<file path="config.mk">
export PLATFORM = asap7
export DESIGN_NAME = multicycle_controller_flat
export DESIGN_NICKNAME = d
export VERILOG_FILES = /design/src/rtl/multicycle_controller_if.sv /design/src/rtl/multicycle_controller.sv /design/src/flat_wrapper.sv
export SDC_FILE = /design/constraint.sdc
export NUM_CORES = 1
export LEC_CHECK = 0
export BUFFER_PORTS_ARGS = -buffer_cell BUFx3_ASAP7_75t_R
export CORE_UTILIZATION = 50
export CORNER = TC
export CTS_CLUSTER_SIZE = 25
export DETAILED_ROUTE_END_ITERATION = 12
export GPL_TIMING_DRIVEN = 0
export MAX_ROUTING_LAYER = M5
export PLACE_DENSITY = 0.93
export RECOVER_POWER = 100
export SYNTH_ARGS = -nofsm -noshare
export SYNTH_HDL_FRONTEND = slang
export SYNTH_SLANG_ARGS = --single-unit
</file>
<file path="constraint.sdc">
# times in ps, capacitances in fF
create_clock -name CLK -period 510 [get_ports CLK]
set_input_delay 102 -clock CLK [delete_from_list [all_inputs] [get_ports CLK]]
set_output_delay 102 -clock CLK [all_outputs]
set_load 5 [all_outputs]
</file>
<file path="src/rtl/multicycle_controller_if.sv">
// Control bundle between the multicycle controller and its datapath.
// master = controller side, slave = datapath side.
interface multicycle_controller_if #(
  parameter int ALUCTRL_W = 3
);
  logic [6:0]           op;
  logic [2:0]           funct3;
  logic                 funct7b5;
  logic                 Zero;
  logic                 MemReady;
  logic                 PCWrite;
  logic                 AdrSrc;
  logic                 MemWrite;
  logic                 IRWrite;
  logic                 RegWrite;
  logic [1:0]           ResultSrc;
  logic [1:0]           ALUSrcA;
  logic [1:0]           ALUSrcB;
  logic [1:0]           ImmSrc;
  logic [ALUCTRL_W-1:0] ALUControl;
  logic                 InstrDone;
  logic [3:0]           State;

  modport master (
    input  op, funct3, funct7b5, Zero, MemReady,
    output PCWrite, AdrSrc, MemWrite, IRWrite,
    output RegWrite, ResultSrc, ALUSrcA, ALUSrcB,
    output ImmSrc, ALUControl, InstrDone, State
  );

  modport slave (
    output op, funct3, funct7b5, Zero, MemReady,
    input  PCWrite, AdrSrc, MemWrite, IRWrite,
    input  RegWrite, ResultSrc, ALUSrcA, ALUSrcB,
    input  ImmSrc, ALUControl, InstrDone, State
  );
endinterface

</file>
<file path="src/rtl/multicycle_controller.sv">
// Multicycle RV32I control FSM with memory wait states.
// ILLEGAL_TRAP_EN: unlisted opcodes lock the FSM in TRAP until reset.
module multicycle_controller #(
  parameter int ALUCTRL_W = 3
) (
  input  logic                   CLK,
  input  logic                   RST_N,
  multicycle_controller_if.master bus
);

  typedef enum logic [3:0] {
    FETCH    = 4'd0,
    DECODE   = 4'd1,
    MEMADR   = 4'd2,
    MEMREAD  = 4'd3,
    MEMWB    = 4'd4,
    MEMWRITE = 4'd5,
    EXECUTER = 4'd6,
    EXECUTEI = 4'd7,
    ALUWB    = 4'd8,
    BEQ      = 4'd9,
    JAL      = 4'd10,
    TRAP     = 4'd11
  } state_t;

  localparam logic [6:0] OP_LW  = 7'b0000011;
  localparam logic [6:0] OP_SW  = 7'b0100011;
  localparam logic [6:0] OP_R   = 7'b0110011;
  localparam logic [6:0] OP_I   = 7'b0010011;
  localparam logic [6:0] OP_B   = 7'b1100011;
  localparam logic [6:0] OP_JAL = 7'b1101111;

  localparam logic [3:0] ALU_ADD = 4'b0000;
  localparam logic [3:0] ALU_SUB = 4'b0001;
  localparam logic [3:0] ALU_AND = 4'b0010;
  localparam logic [3:0] ALU_OR  = 4'b0011;
  localparam logic [3:0] ALU_XOR = 4'b0100;
  localparam logic [3:0] ALU_SLT = 4'b0101;
  localparam logic [3:0] ALU_SLL = 4'b0110;
  localparam logic [3:0] ALU_SRL = 4'b0111;
  localparam logic [3:0] ALU_SRA = 4'b1111;

  localparam bit WIDE = (ALUCTRL_W == 4);

  state_t               state;
  state_t               state_nx;
  logic [ALUCTRL_W-1:0] alu_f;
  logic [ALUCTRL_W-1:0] alu;
  logic                 pc_update;
  logic                 branch;
  logic                 adr_src;
  logic                 mem_write;
  logic                 ir_write;
  logic                 reg_write;
  logic                 done;
  logic [1:0]           result_src;
  logic [1:0]           src_a;
  logic [1:0]           src_b;
  logic [1:0]           imm_src;

  always_ff @(posedge CLK or negedge RST_N) begin
    if (!RST_N) state <= FETCH;
    else        state <= state_nx;
  end

  // sub only for R-type; narrow ALU falls back to add
  always_comb begin
    alu_f = ALUCTRL_W'(ALU_ADD);
    unique case (bus.funct3)
      3'b000: if (bus.funct7b5 && bus.op[5])
                alu_f = ALUCTRL_W'(ALU_SUB);
      3'b010: alu_f = ALUCTRL_W'(ALU_SLT);
      3'b110: alu_f = ALUCTRL_W'(ALU_OR);
      3'b111: alu_f = ALUCTRL_W'(ALU_AND);
      3'b100: if (WIDE) alu_f = ALUCTRL_W'(ALU_XOR);
      3'b001: if (WIDE) alu_f = ALUCTRL_W'(ALU_SLL);
      3'b101: if (WIDE)
                alu_f = bus.funct7b5 ? ALUCTRL_W'(ALU_SRA)
                                     : ALUCTRL_W'(ALU_SRL);
      default: alu_f = ALUCTRL_W'(ALU_ADD);
    endcase
  end

  always_comb begin
    state_nx   = state;
    alu        = ALUCTRL_W'(ALU_ADD);
    pc_update  = 1'b0;
    branch     = 1'b0;
    adr_src    = 1'b0;
    mem_write  = 1'b0;
    ir_write   = 1'b0;
    reg_write  = 1'b0;
    done       = 1'b0;
    result_src = 2'b00;
    src_a      = 2'b00;
    src_b      = 2'b00;
    imm_src    = 2'b00;
    case (state)
      FETCH: begin
        ir_write   = bus.MemReady;
        pc_update  = bus.MemReady;
        src_b      = 2'b10;
        result_src = 2'b10;
        if (bus.MemReady) state_nx = DECODE;
      end
      DECODE: begin
        src_a   = 2'b01;
        src_b   = 2'b01;
        imm_src = 2'b10;
        unique case (bus.op)
          OP_LW, OP_SW: state_nx = MEMADR;
          OP_R:         state_nx = EXECUTER;
          OP_I:         state_nx = EXECUTEI;
          OP_B:         state_nx = BEQ;
          OP_JAL:       state_nx = JAL;
          default: begin
`ifdef ILLEGAL_TRAP_EN
            state_nx = TRAP;
`else
            state_nx = FETCH;
            done     = 1'b1;
`endif
          end
        endcase
      end
      MEMADR: begin
        src_a    = 2'b10;
        src_b    = 2'b01;
        imm_src  = bus.op[5] ? 2'b01 : 2'b00;
        state_nx = bus.op[5] ? MEMWRITE : MEMREAD;
      end
      MEMREAD: begin
        adr_src = 1'b1;
        if (bus.MemReady) state_nx = MEMWB;
      end
      MEMWB: begin
        result_src = 2'b01;
        reg_write  = 1'b1;
        done       = 1'b1;
        state_nx   = FETCH;
      end
      MEMWRITE: begin
        adr_src   = 1'b1;
        mem_write = 1'b1;
        done      = bus.MemReady;
        if (bus.MemReady) state_nx = FETCH;
      end
      EXECUTER: begin
        src_a    = 2'b10;
        alu      = alu_f;
        state_nx = ALUWB;
      end
      EXECUTEI: begin
        src_a    = 2'b10;
        src_b    = 2'b01;
        alu      = alu_f;
        state_nx = ALUWB;
      end
      ALUWB: begin
        reg_write = 1'b1;
        done      = 1'b1;
        state_nx  = FETCH;
      end
      BEQ: begin
        src_a    = 2'b10;
        alu      = ALUCTRL_W'(ALU_SUB);
        branch   = 1'b1;
        done     = 1'b1;
        state_nx = FETCH;
      end
      JAL: begin
        src_a     = 2'b01;
        src_b     = 2'b10;
        pc_update = 1'b1;
        state_nx  = ALUWB;
      end
      TRAP:    state_nx = TRAP;
      default: state_nx = FETCH;
    endcase
  end

  // enables are gated by reset so nothing leaks while RST_N is low
  assign bus.PCWrite    = RST_N & (pc_update | (branch & bus.Zero));
  assign bus.IRWrite    = RST_N & ir_write;
  assign bus.MemWrite   = RST_N & mem_write;
  assign bus.RegWrite   = RST_N & reg_write;
  assign bus.InstrDone  = RST_N & done;
  assign bus.AdrSrc     = adr_src;
  assign bus.ResultSrc  = result_src;
  assign bus.ALUSrcA    = src_a;
  assign bus.ALUSrcB    = src_b;
  assign bus.ImmSrc     = imm_src;
  assign bus.ALUControl = alu;
  assign bus.State      = state;

endmodule

</file>
<file path="src/flat_wrapper.sv">
// flat-port wrapper written by rule: the top's interface ports become plain ports
module multicycle_controller_flat 
#(
  parameter int ALUCTRL_W = 3
)
  (CLK, RST_N, bus_op, bus_funct3, bus_funct7b5, bus_Zero, bus_MemReady, bus_PCWrite, bus_AdrSrc, bus_MemWrite, bus_IRWrite, bus_RegWrite, bus_ResultSrc, bus_ALUSrcA, bus_ALUSrcB, bus_ImmSrc, bus_ALUControl, bus_InstrDone, bus_State);
  multicycle_controller_if #(.ALUCTRL_W(ALUCTRL_W)) bus_i ();
  input  logic CLK;
  input  logic RST_N;
  input wire logic [$bits(bus_i.op)-1:0] bus_op;
  input wire logic [$bits(bus_i.funct3)-1:0] bus_funct3;
  input wire logic [$bits(bus_i.funct7b5)-1:0] bus_funct7b5;
  input wire logic [$bits(bus_i.Zero)-1:0] bus_Zero;
  input wire logic [$bits(bus_i.MemReady)-1:0] bus_MemReady;
  output wire logic [$bits(bus_i.PCWrite)-1:0] bus_PCWrite;
  output wire logic [$bits(bus_i.AdrSrc)-1:0] bus_AdrSrc;
  output wire logic [$bits(bus_i.MemWrite)-1:0] bus_MemWrite;
  output wire logic [$bits(bus_i.IRWrite)-1:0] bus_IRWrite;
  output wire logic [$bits(bus_i.RegWrite)-1:0] bus_RegWrite;
  output wire logic [$bits(bus_i.ResultSrc)-1:0] bus_ResultSrc;
  output wire logic [$bits(bus_i.ALUSrcA)-1:0] bus_ALUSrcA;
  output wire logic [$bits(bus_i.ALUSrcB)-1:0] bus_ALUSrcB;
  output wire logic [$bits(bus_i.ImmSrc)-1:0] bus_ImmSrc;
  output wire logic [$bits(bus_i.ALUControl)-1:0] bus_ALUControl;
  output wire logic [$bits(bus_i.InstrDone)-1:0] bus_InstrDone;
  output wire logic [$bits(bus_i.State)-1:0] bus_State;
  assign bus_i.op = bus_op;
  assign bus_i.funct3 = bus_funct3;
  assign bus_i.funct7b5 = bus_funct7b5;
  assign bus_i.Zero = bus_Zero;
  assign bus_i.MemReady = bus_MemReady;
  assign bus_PCWrite = bus_i.PCWrite;
  assign bus_AdrSrc = bus_i.AdrSrc;
  assign bus_MemWrite = bus_i.MemWrite;
  assign bus_IRWrite = bus_i.IRWrite;
  assign bus_RegWrite = bus_i.RegWrite;
  assign bus_ResultSrc = bus_i.ResultSrc;
  assign bus_ALUSrcA = bus_i.ALUSrcA;
  assign bus_ALUSrcB = bus_i.ALUSrcB;
  assign bus_ImmSrc = bus_i.ImmSrc;
  assign bus_ALUControl = bus_i.ALUControl;
  assign bus_InstrDone = bus_i.InstrDone;
  assign bus_State = bus_i.State;
  multicycle_controller #(.ALUCTRL_W(ALUCTRL_W)) u_core (.CLK(CLK), .RST_N(RST_N), .bus(bus_i));
endmodule
</file>
## Word level (Yosys, flattened, before mapping)

Cells that the tools add are included.

| word-level totals | value |
|---|---|
| bits in registers | 4 |
| input port bits | 15 |
| output and inout port bits | 21 |
| logic and storage cells | 68 |

| cells by class | value |
|---|---|
| equal/unequal tests | 23 |
| muxes and demuxes | 22 |
| bitwise logic cells | 7 |
| reduce and logical (&&, ||, !) cells | 15 |

Operators by type and width:

| kind | count |
|---|---|
| one-hot mux 4 bit (7 select lines) | 1 |
| one-hot mux 4 bit (5 select lines) | 1 |
| equality test 4 x 3 -> 1 bit, second input constant | 4 |
| equality test 4 bit, second input constant | 4 |
| one-hot mux 2 bit (2 select lines) | 4 |
| equality test 7 x 6 -> 1 bit, second input constant | 2 |
| equality test 7 bit, second input constant | 2 |
| two-way mux 4 bit | 3 |
| one-hot mux 3 bit (4 select lines) | 1 |
| OR reduction 2 bit | 6 |
| OR reduction 3 bit | 3 |
| equality test 4 x 2 -> 1 bit, second input constant | 2 |
| two-way mux 1 bit | 8 |
| equality test 7 x 2 -> 1 bit, second input constant | 1 |
| equality test 7 x 5 -> 1 bit, second input constant | 1 |
| AND 1 bit | 6 |
| equality test 3 bit, second input constant | 2 |
| != test 2 bit, second input constant | 3 |
| one-hot mux 3 bit (2 select lines) | 1 |
| OR reduction 6 bit | 1 |
| equality test 4 x 1 -> 1 bit, second input constant | 1 |
| logical NOT 4 bit | 1 |
| OR reduction 4 bit | 1 |
| equality test 3 x 2 -> 1 bit, second input constant | 1 |
| 7 further kinds | 7 |

## Depth between registers and ports, before layout

Gate-level depths: netlist of run 1.

| logic depth | value |
|---|---|
| word-level depth | 5 |
| gate-level depth with buffers | 6 |
| mapped depth without buffers | 6 |

## Worst setup path before layout of run 1

OpenSTA, ideal clock, no wires.

| path | value |
|---|---|
| kind | input -> output |
| start | input port bus_op[3] |
| end | output port bus_InstrDone |
| arrival time | 228.5 ps |
| required time | 408.0 ps |
| setup slack | 179.5 ps |
| stages on the path | 4 |
| path buffers | 0 |
| path through | XOR2x2 > OR5x1 > AND3x1 > OA21x2 |

| between the ends | value |
|---|---|
| word-level cells in the longest chain between the ends | 5 |
| elaborated cells on any way between the ends | 10 |
| those cells by class | eq/ne: 6; mux: 2; bitwise: 1; reduce/logical: 1 |

Ends and longest elaborated chain:

| what | line | source |
|---|---|---|
| start, declared | flat_wrapper.sv:10 | `input wire logic [$bits(bus_i.op)-1:0] bus_op;` |
| equality test 7 x 2 -> 1 bit, or another cell as far along | multicycle_controller.sv:110 | `unique case (bus.op)` |
| OR reduction 6 bit (no source line) * | n/a |  |
| two-way mux 1 bit * | multicycle_controller.sv:110 |  |
| one-hot mux 1 bit (3 select lines) * | multicycle_controller.sv:98 | `case (state)` |
| AND 1 bit * | multicycle_controller.sv:187 | `assign bus.InstrDone = RST_N & done;` |
| end, declared | flat_wrapper.sv:25 | `output wire logic [$bits(bus_i.InstrDone)-1:0] bus_InstrDone;` |

Every way passes the cells marked *; elsewhere a longest branch is shown, timed or not.

## Worst setup path in the final report of run 1

| path | value |
|---|---|
| start | register u_core.state[2] (netlist: u_core.bus.State[2]) |
| end | output port bus_InstrDone |

| between the ends | value |
|---|---|
| word-level cells in the longest chain between the ends | 4 |
| elaborated cells on any way between the ends | 8 |
| those cells by class | eq/ne: 5; mux: 1; bitwise: 1; reduce/logical: 1 |

Ends and longest elaborated chain:

| what | line | source |
|---|---|---|
| start, declared | multicycle_controller.sv:45 | `state_t state;` |
| start signal, assigned | multicycle_controller.sv:63 | `else state <= state_nx;` |
| equality test 4 bit or equality test 4 x 3 -> 1 bit (tied branches) | multicycle_controller.sv:98 |  |
| OR reduction 3 bit (no source line) | n/a |  |
| one-hot mux 1 bit (3 select lines) * | multicycle_controller.sv:98 |  |
| AND 1 bit * | multicycle_controller.sv:187 |  |

Marked as above.

==> flow_metrics.env, run 1 <==
export IMPL_status="finished, final reports clean"
export IMPL_multiInputGateArea_um2=7.03
export IMPL_dr_wl_m3_um=132
export IMPL_final_cells=162
export IMPL_area_growth_pct=39.0
export IMPL_worstRegToRegCells=5
export IMPL_hp_class="in -> async"
export IMPL_cts_buffers=3
export IMPL_drc_errors=0
export IMPL_cp_max_fo=10
export IMPL_setup_viol=0
export IMPL_synth_comb_area_leader="simple AND/OR/NAND/NOR gates"
export IMPL_total_leakage_power_nw=12.5
export IMPL_drive_gt1_frac=0.562
export IMPL_timing_final_crit_share=0.762
export IMPL_p_total_mw=0.147
export IMPL_num_vias=989
export IMPL_fp_dieH_um=6.43
export IMPL_post_dp_cell_area_um2=14.0
export IMPL_die_area_um2=41.4
export IMPL_core_um2=18.9
export IMPL_grt_util_all_layers=0.100
export IMPL_drv_cap=0
export IMPL_crit_start="u_core.bus.State[2]"
export IMPL_end_kind="primary output"
export IMPL_postCtsSetupRepairBufs=0
export IMPL_largest_reg_flops=4
export IMPL_min_period_ps=388
export IMPL_crit_type="reg -> out"
export IMPL_fill_cells=137
export IMPL_htree_levels=1
export IMPL_ant_nets=0
export IMPL_yosysUniqueCellTypes=29
export IMPL_clock_sinks=4
export IMPL_dpl_hpwl_um=204
export IMPL_num_antenna_cells=0
export IMPL_yosys_area_share_adder=0
export IMPL_synth_compound_area_frac=0.304
export IMPL_layout_common_cells="BUFx2 (25), BUFx3 (18), AND3x1 (13)"
export IMPL_timing_rr_start="u_core.bus.State[1]"
export IMPL_grt_pass1_wl_um=418
export IMPL_final_hold_viol_count=0
export IMPL_wirelength_m2_um=79
export IMPL_clk_latency_ps=35
export IMPL_syn_inst=89
export IMPL_startpoint_type="flop"
export IMPL_grt_pass1_vias=976
export IMPL_max_freq_mhz=2570
export IMPL_hold_buffers=0
export IMPL_cts_tree="built"
export IMPL_post_cts_resized=0
export IMPL_whs_ps=66.3
export IMPL_clockRootBuffer="BUFx2"
export IMPL_pin_count=36
export IMPL_regArea_um2=1.52
export IMPL_design_area_um2=13.7
export IMPL_layout_commonest_cell="BUFx2"
export IMPL_tightestPinTransition_ps=64.6
export IMPL_synthSimpleGateAreaFrac=0.368
export IMPL_io_buffers=35
export IMPL_setup_ws_ps=122
export IMPL_fin_util=0.723
export IMPL_nets=147
export IMPL_synth_seq_cells=4
export IMPL_skew_ps=1.27
export IMPL_start_util=0.520
export IMPL_placementRows=16
export IMPL_viasPerCell=6.10
export IMPL_cts_clk_slew_worst_paths_ps=10
export IMPL_power_density_mw_per_mm2=10800
export IMPL_synth_area_um2=9.83
export IMPL_maxSlewViolCount=0
export IMPL_critPathArrivalTime_ps=286
export IMPL_setup_tns_ps=0
export IMPL_max_vdd_ir_drop_v=0.00369
export IMPL_rsz0062_at_grt="false"
export IMPL_drtPass1Iterations=2
export IMPL_yosysWarnings=1
export IMPL_max_clock_path_buffers=2
export IMPL_dp_cells=159
export IMPL_synthXorXnorAreaFrac=0.0490
export IMPL_first_iter_violations=45
export IMPL_topRoutingLayerUsed="M5"
export IMPL_grt_max_degree=11
export IMPL_yosysSeqAreaShare=0.154
export IMPL_drt_total_wl_um=248
export IMPL_wl_per_cell_um=1.53
export IMPL_gr_total_overflow=0
export IMPL_fp_dieW_um=6.43
export IMPL_required_ps=408
export IMPL_wl_m4_um=21
export IMPL_place_congestion=0.551
export IMPL_syn_area_per_cell_um2=0.110
export IMPL_maxSlewHeadroom=0.798
export IMPL_place_ws_ps=142
-- cells by family (layout without fill, tap and decap cells) --
| logic type | count (synthesis) | in the layout |
|---|---|---|
| buffers and inverters | 16 | 54 |
| XOR/XNOR | 3 | 3 |
| other | 1 | 4 |
| AO/OA/AOI/OAI | 27 | 27 |
| flip-flops | 4 | 4 |
| AND/OR/NAND/NOR | 38 | 38 |
-- cells in the mapped netlist --
| master | instances | area, µm² |
|---|---|---|
| AND3x1 | 13 | 1.14 |
| AND2x2 | 7 | 0.612 |
| OA211x2 | 7 | 0.816 |
| OA21x2 | 7 | 0.714 |
| INVx1 | 6 | 0.262 |
| NAND2x1 | 5 | 0.437 |
| DFFASRHQNx1 | 4 | 1.52 |
| NOR2x1 | 4 | 0.350 |
| AND4x1 | 3 | 0.306 |
| AO21x1 | 3 | 0.262 |
| AO22x1 | 3 | 0.394 |
| INVx3 | 3 | 0.219 |
| XOR2x2 | 3 | 0.481 |
| AO32x1 | 2 | 0.233 |
| AOI21x1 | 2 | 0.233 |
| BUFx2 | 2 | 0.146 |
| BUFx4f | 2 | 0.233 |
| OAI21x1 | 2 | 0.233 |
| AND2x4 | 1 | 0.146 |
| AND3x4 | 1 | 0.204 |
| AND5x1 | 1 | 0.117 |
| AO21x2 | 1 | 0.102 |
| BUFx3 | 1 | 0.0875 |
| BUFx6f | 1 | 0.146 |
| INVx4 | 1 | 0.0875 |
| OR2x2 | 1 | 0.0875 |
| OR4x1 | 1 | 0.102 |
| OR5x1 | 1 | 0.117 |
| TIEHIx1 | 1 | 0.0437 |
-- layout make-up --
type,instances,share of cell area
timing repair buffer,35,0.205
multi-input combinational,68,0.514
tap,32,0.0683
buffer,6,0.0384
inverter,10,0.0342
tie,4,0.0128
sequential,4,0.111
clock buffer,3,0.0160
-- layer usage --
metal / track usage / vias to the layer above
M1: - / 397
M5: 0.0300 / 0
M6: - / 0
M7: - / -
M4: 0.0253 / 26
M3: 0.164 / 71
M2: 0.155 / 495
-- report_power, final --
group          switching (mW)  total, mW  leakage [nW]  internal [mW]
combinational          0.0695      0.123          11.7         0.0539
clock                 0.00369    0.00959         0.205        0.00590
sequential            0.00269     0.0138         0.615         0.0112
total                  0.0759      0.147          12.5         0.0710
-- worst max-delay path, cell delays in order (launching register included) --
cell	delay (ps)
DFFASRHQNx1	67
BUFx2	38
INVx1	27
OA211x2	44
OA21x2	25
OA21x2	23
BUFx2	27
-- path summary, 6_finish.rpt --
kind	endpoint	slack, ps
setup / recovery	bus_InstrDone	122
hold / removal	u_core.bus.State[2]	66
setup reg to reg	u_core.bus.State[0]	268
hold reg to reg	u_core.bus.State[2]	110
max in group asynchronous	u_core.bus.State[3]	432
min in group CLK	u_core.bus.State[2]	103
No activity file was read; power rests on OpenSTA's default activity.
==> run 2, diff against run 1 <==
--- a/config.mk
+++ b/config.mk
@@ -6,13 +6,13 @@
 export NUM_CORES = 1
 export LEC_CHECK = 0
 export BUFFER_PORTS_ARGS = -buffer_cell BUFx3_ASAP7_75t_R
-export CORE_UTILIZATION = 50
+export CORE_UTILIZATION = 47
 export CORNER = TC
 export CTS_CLUSTER_SIZE = 25
 export DETAILED_ROUTE_END_ITERATION = 12
 export GPL_TIMING_DRIVEN = 0
 export MAX_ROUTING_LAYER = M5
-export PLACE_DENSITY = 0.93
+export PLACE_DENSITY = 0.89
 export RECOVER_POWER = 100
 export SYNTH_ARGS = -nofsm -noshare
 export SYNTH_HDL_FRONTEND = slang
==> constraint.sdc (replaced) <==
# times in ps, capacitances in fF
create_clock -name CLK -period 370 [get_ports CLK]
set_input_delay 74 -clock CLK [delete_from_list [all_inputs] [get_ports CLK]]
set_output_delay 74 -clock CLK [all_outputs]
set_load 5 [all_outputs]
==> run 2 against run 1 <==
  * Setup slack worse by 100 ps
  * Wire length fell by 4.0%
  * Power rose by 39%
  * Clock skew up 0.37 ps
  * Non-clock buffer count is the same
  * Final cell count is the same
  * Die area rose by 4.4%
  * Register-to-register slack worse by 140 ps
  * Core utilization decreased by 2.3 points
  * Largest cell class unchanged
==> flow_metrics.env, run 2 (same netlist as run 1, synthesis figures left out) <==
export IMPL_num_antenna_cells=0
export IMPL_design_area_um2=13.7
export IMPL_r2r_setup_slack_ps=126
export IMPL_dpl_hpwl_um=197
export IMPL_final_hold_viol_count=0
export IMPL_area_growth_pct=39.6
export IMPL_end_kind="primary output"
export IMPL_pin_count=36
export IMPL_drv_cap=0
export IMPL_min_period_ps=348
export IMPL_ant_nets=0
export IMPL_clock_sinks=4
export IMPL_fill_cells=131
export IMPL_drt_total_wl_um=238
export IMPL_io_buffers=35
export IMPL_r2r_end="u_core.bus.State[0]"
export IMPL_timing_rr_start="u_core.bus.State[1]"
export IMPL_htree_levels=1
export IMPL_place_ws_ps=56.0
export IMPL_gr_total_overflow=0
export IMPL_rsz0062_at_grt="false"
export IMPL_layout_commonest_cell="BUFx2"
export IMPL_cts_clk_slew_worst_paths_ps=10
export IMPL_num_vias=994
export IMPL_nets=147
export IMPL_post_dp_cell_area_um2=14.0
export IMPL_start_util=0.501
export IMPL_drtPass1Iterations=2
export IMPL_cts_tree="built"
export IMPL_p_total_mw=0.204
export IMPL_clk_latency_ps=34
export IMPL_startpoint_type="flop"
export IMPL_cp_max_fo=10
export IMPL_postCtsSetupRepairBufs=0
export IMPL_setup_viol=0
export IMPL_post_cts_resized=0
export IMPL_hold_buffers=0
export IMPL_grt_util_all_layers=0.0896
export IMPL_grt_pass1_vias=982
export IMPL_crit_type="reg -> out"
export IMPL_final_cells=162
export IMPL_core_um2=19.6
export IMPL_clockRootBuffer="BUFx2"
export IMPL_layout_common_cells="BUFx2 (23), BUFx3 (20), AND3x1 (13)"
export IMPL_maxSlewViolCount=0
export IMPL_grt_max_degree=11
export IMPL_whs_ps=38.4
export IMPL_hp_class="in -> async"
export IMPL_skew_ps=1.64
export IMPL_fp_dieW_um=6.57
export IMPL_drc_errors=0
export IMPL_dp_cells=159
export IMPL_wl_per_cell_um=1.47
export IMPL_fin_util=0.700
export IMPL_setup_tns_ps=0
export IMPL_largest_reg_flops=4
export IMPL_drive_gt1_frac=0.569
export IMPL_viasPerCell=6.14
export IMPL_required_ps=296
export IMPL_setup_ws_ps=21.6
export IMPL_max_vdd_ir_drop_v=0.00505
export IMPL_tightestPinTransition_ps=65.1
export IMPL_maxSlewHeadroom=0.797
export IMPL_power_density_mw_per_mm2=14800
export IMPL_status="finished, final reports clean"
export IMPL_timing_final_crit_share=0.942
export IMPL_cts_buffers=3
export IMPL_critPathArrivalTime_ps=274
export IMPL_max_clock_path_buffers=2
export IMPL_max_freq_mhz=2870
export IMPL_die_area_um2=43.2
export IMPL_placementRows=16
export IMPL_first_iter_violations=32
export IMPL_fp_dieH_um=6.57
export IMPL_total_leakage_power_nw=12.7
export IMPL_worstRegToRegCells=5
export IMPL_grt_pass1_wl_um=396
export IMPL_place_congestion=0.524
## run 2: layout make-up
class                   instances  area (µm²)  share of cell area
tie cells                       4       0.175              0.0128
repair buffers                 35        2.83               0.206
inverters                      10       0.496              0.0361
plain buffers                   6       0.525              0.0383
clock buffers                   3       0.219              0.0159
well taps                      32       0.933              0.0680
multi-input cells              68        7.03               0.512
flip-flops and latches          4        1.52               0.111
## run 2: worst max path at each step
stage / startpoint / to / slack (ps) / cells after the start
after floorplan: u_core.bus.State[0] / bus_InstrDone / 79 / 6
after global placement: bus_op[2] / bus_InstrDone / 57 / 6
after detailed placement: bus_op[3] / bus_InstrDone / 56 / 6
after CTS: u_core.bus.State[3] / bus_PCWrite / 32 / 6
after global routing: u_core.bus.State[0] / bus_InstrDone / 13 / 7
final: u_core.bus.State[1] / bus_ALUSrcA[1] / 22 / 5
## run 2: power breakdown
group          internal [mW]  switching, mW
logic                 0.0755         0.0962
registers             0.0154        0.00361
clock network        0.00814        0.00485
## run 2: per-layer routing
layer,routed length (µm),GRT usage,vias to the layer above
M7,0,-,-
M1,-,-,397
M3,120,0.147,65
M4,16,0.0267,20
M2,89,0.142,512
M6,0,-,0
M5,11,0.0162,0
## run 2: critical path: stages, from the launching register on
cell	delay, ps
DFFASRHQNx1	63
BUFx2	38
INVx1	36
OA211x2	52
AO21x1	22
BUFx2	27
==> run 3, diff against run 2 <==
--- a/config.mk
+++ b/config.mk
@@ -5,14 +5,15 @@
 export SDC_FILE = /design/constraint.sdc
 export NUM_CORES = 1
 export LEC_CHECK = 0
+export ABC_AREA = 1
 export BUFFER_PORTS_ARGS = -buffer_cell BUFx3_ASAP7_75t_R
-export CORE_UTILIZATION = 47
+export CORE_UTILIZATION = 50
 export CORNER = TC
+export CTS_BUF_LIST = BUFx4_ASAP7_75t_R BUFx8_ASAP7_75t_R
 export CTS_CLUSTER_SIZE = 25
 export DETAILED_ROUTE_END_ITERATION = 12
 export GPL_TIMING_DRIVEN = 0
-export MAX_ROUTING_LAYER = M5
-export PLACE_DENSITY = 0.89
+export PLACE_DENSITY = 0.9
 export RECOVER_POWER = 100
 export SYNTH_ARGS = -nofsm -noshare
 export SYNTH_HDL_FRONTEND = slang
==> run 3 against run 2 <==
  * Synthesized cell count up 20%
  * Largest cell class unchanged
  * Via count rose by 3.7%
  * Register-to-register slack improved by 19 ps
  * Synthesized area increased by 19%
  * First-iteration DRC count down 38%
  * Power decreased by 18%
  * Critical path depth increased by 2
==> flow_metrics.env, run 3 <==
export IMPL_grt_util_all_layers=0.0721
export IMPL_drv_cap=0
export IMPL_drc_errors=0
export IMPL_grt_pass1_wl_um=416
export IMPL_synth_most_common_cell="NOR2x1"
export IMPL_synth_common_cells="NOR2x1 (20), NAND2x1 (18), INVx1 (14)"
export IMPL_crit_type="reg -> out"
export IMPL_first_iter_violations=20
export IMPL_crit_start="u_core.bus.State[0]"
export IMPL_clock_sinks=4
export IMPL_skew_ps=1.13
export IMPL_clk_latency_ps=44
export IMPL_startpoint_type="flop"
export IMPL_grt_pass1_vias=1019
export IMPL_max_clock_path_buffers=2
export IMPL_place_congestion=0.487
export IMPL_r2r_end="u_core.bus.State[2]"
export IMPL_cp_max_fo=9
export IMPL_yosysWarnings=1
export IMPL_synth_seq_cells=4
export IMPL_power_density_mw_per_mm2=10400
export IMPL_drt_total_wl_um=259
export IMPL_tightestPinTransition_ps=60.8
export IMPL_syn_inst=107
export IMPL_fill_cells=150
export IMPL_ant_nets=0
export IMPL_setup_tns_ps=0
export IMPL_viasPerCell=5.57
export IMPL_hp_class="in -> async"
export IMPL_crit_path_max_incr_delay_ps=52
export IMPL_largest_reg_flops=4
export IMPL_clockRootBuffer="BUFx4"
export IMPL_rsz0062_at_grt="false"
export IMPL_dpl_hpwl_um=230
export IMPL_placementRows=17
export IMPL_setup_viol=0
export IMPL_max_freq_mhz=2810
export IMPL_whs_ps=22.2
export IMPL_timing_final_crit_share=0.962
export IMPL_cts_buffers=3
export IMPL_maxSlewViolCount=0
export IMPL_cp_common_cell="NOR2x1"
export IMPL_layout_commonest_cell="BUFx3"
export IMPL_num_antenna_cells=0
export IMPL_max_vdd_ir_drop_v=0.00406
export IMPL_end_kind="primary output"
export IMPL_yosysSeqAreaShare=0.130
export IMPL_yosys_most_used_dff="DFFASRHQNx1"
export IMPL_htree_levels=1
export IMPL_min_period_ps=356
export IMPL_ys_async_sr_fraction=1.00
export IMPL_required_ps=296
export IMPL_yosys_top_cells_area="NOR2x1 (15%), NAND2x1 (13%), DFFASRHQNx1 (13%)"
export IMPL_num_vias=1031
export IMPL_critPathArrivalTime_ps=282
export IMPL_layout_common_cells="BUFx3 (27), NOR2x1 (20), NAND2x1 (20)"
export IMPL_timing_rr_start="u_core.bus.State[0]"
export IMPL_start_util=0.531
export IMPL_nets=168
export IMPL_grt_max_degree=11
export IMPL_final_hold_viol_count=0
export IMPL_yosysTopAreaCell="NOR2x1"
export IMPL_fp_dieW_um=6.84
export IMPL_wl_per_cell_um=1.40
export IMPL_gr_total_overflow=0
export IMPL_die_area_um2=46.8
export IMPL_worstPathCellList="BUFx2, NOR2x2, NAND2x1, NOR2x1, NOR2x1, AOI21x1, BUFx3"
export IMPL_io_buffers=35
export IMPL_total_leakage_power_nw=15.1
export IMPL_core_um2=22.1
export IMPL_area_growth_pct=36.4
export IMPL_cts_tree="built"
export IMPL_r2r_setup_slack_ps=144
export IMPL_fp_dieH_um=6.84
export IMPL_cpMaxStageDelayCell="DFFASRHQNx1"
export IMPL_worstRegToRegCells=6
export IMPL_syn_area_per_cell_um2=0.109
export IMPL_status="finished, final reports clean"
export IMPL_synth_area_um2=11.7
export IMPL_drive_gt1_frac=0.384
export IMPL_maxSlewHeadroom=0.810
export IMPL_pin_count=36
export IMPL_yosysUniqueCellTypes=26
export IMPL_drtPass1Iterations=2
export IMPL_post_cts_resized=0
export IMPL_cts_clk_slew_worst_paths_ps=10
export IMPL_synth_top_area_frac=0.149
## run 3: changes by cell type after synthesis, sizes merged, moves of 3 or more
cell   previous run  this run
NAND2             5        24
AND2              8         2
OA211             7         0
INV              10        20
BUF               6         2
NOR2              4        24
OA21              7         0
OAI21             2         6
XOR2              3         0
AOI21             2         9
AO22              3         0
AND3             14         2
## run 3: through the flow
| stage | area [µm²] | utilization | setup slack (ps) | power (mW) | std cells |
|---|---|---|---|---|---|
| 2_1_floorplan | 11.8 | - | 68.7 | 0.123 | 110 |
| 3_3_place_gp | 15.9 | 0.720 | 54.1 | 0.157 | 179 |
| 3_5_place_dp | 15.9 | 0.720 | 50.1 | 0.158 | 179 |
| 4_1_cts | 16.2 | 0.734 | 2.29 | 0.178 | 182 |
| 5_1_grt | 16.0 | 0.724 | 4.03 | 0.173 | 185 |
| 6_report | 16.0 | 0.724 | 14.0 | 0.166 | 185 |
## run 3: area by class of cell
cell class	count	area [µm²]	share of cell area
inverter	20	1.15	0.0721
buffer	2	0.335	0.0210
multi-input combinational	80	8.33	0.521
tie	4	0.175	0.0110
clock buffer	3	0.306	0.0192
tap	34	0.991	0.0621
timing repair buffer	38	3.16	0.198
sequential	4	1.52	0.0950
## run 3: critical path: cells and delay by family, from the launching register on
kind	cells	cell delay [ps]
simple gates	4	106
buf+inv	2	66
flops	1	52
compound gates	1	12
## run 3: where the power goes
| group | internal [mW] | switching (mW) | leakage [nW] | total [mW] |
|---|---|---|---|---|
| registers | 0.0126 | 0.00132 | 0.605 | 0.0139 |
| logic | 0.0457 | 0.0874 | 14.1 | 0.133 |
| clock network | 0.0144 | 0.00505 | 0.358 | 0.0194 |
## run 3: how the worst max path moves through the flow
stage                     endpoint  depth (start not counted)  slack (ps)
global route         bus_InstrDone                          7           4
CTS                  bus_InstrDone                          7           2
floorplan           bus_ALUSrcB[0]                          5          69
global placement     bus_InstrDone                          7          54
finish               bus_InstrDone                          7          14
detailed placement   bus_InstrDone                          7          50
## run 3: logic make-up after synthesis
logic type,Yosys count,synth area share
AOI/OAI and AO/OA,20,0.204
other,1,0.00374
DFF,4,0.130
buffers and inverters,22,0.146
and+or+nand+nor,60,0.517
## run 3: timing repair
item,in CTS,in global routing
hold buffers,0,0
setup endpoints to repair,0,3
setup buffers,0,3
## run 3: per-layer routing
layer | track usage | wire (µm) | vias to the layer above
M3 | 0.167 | 136 | 62
M7 | 0 | 0 | -
M6 | 0 | 0 | 0
M4 | 0.0257 | 30 | 20
M1 | - | - | 420
M2 | 0.127 | 74 | 529
M5 | 0.0283 | 17 | 0
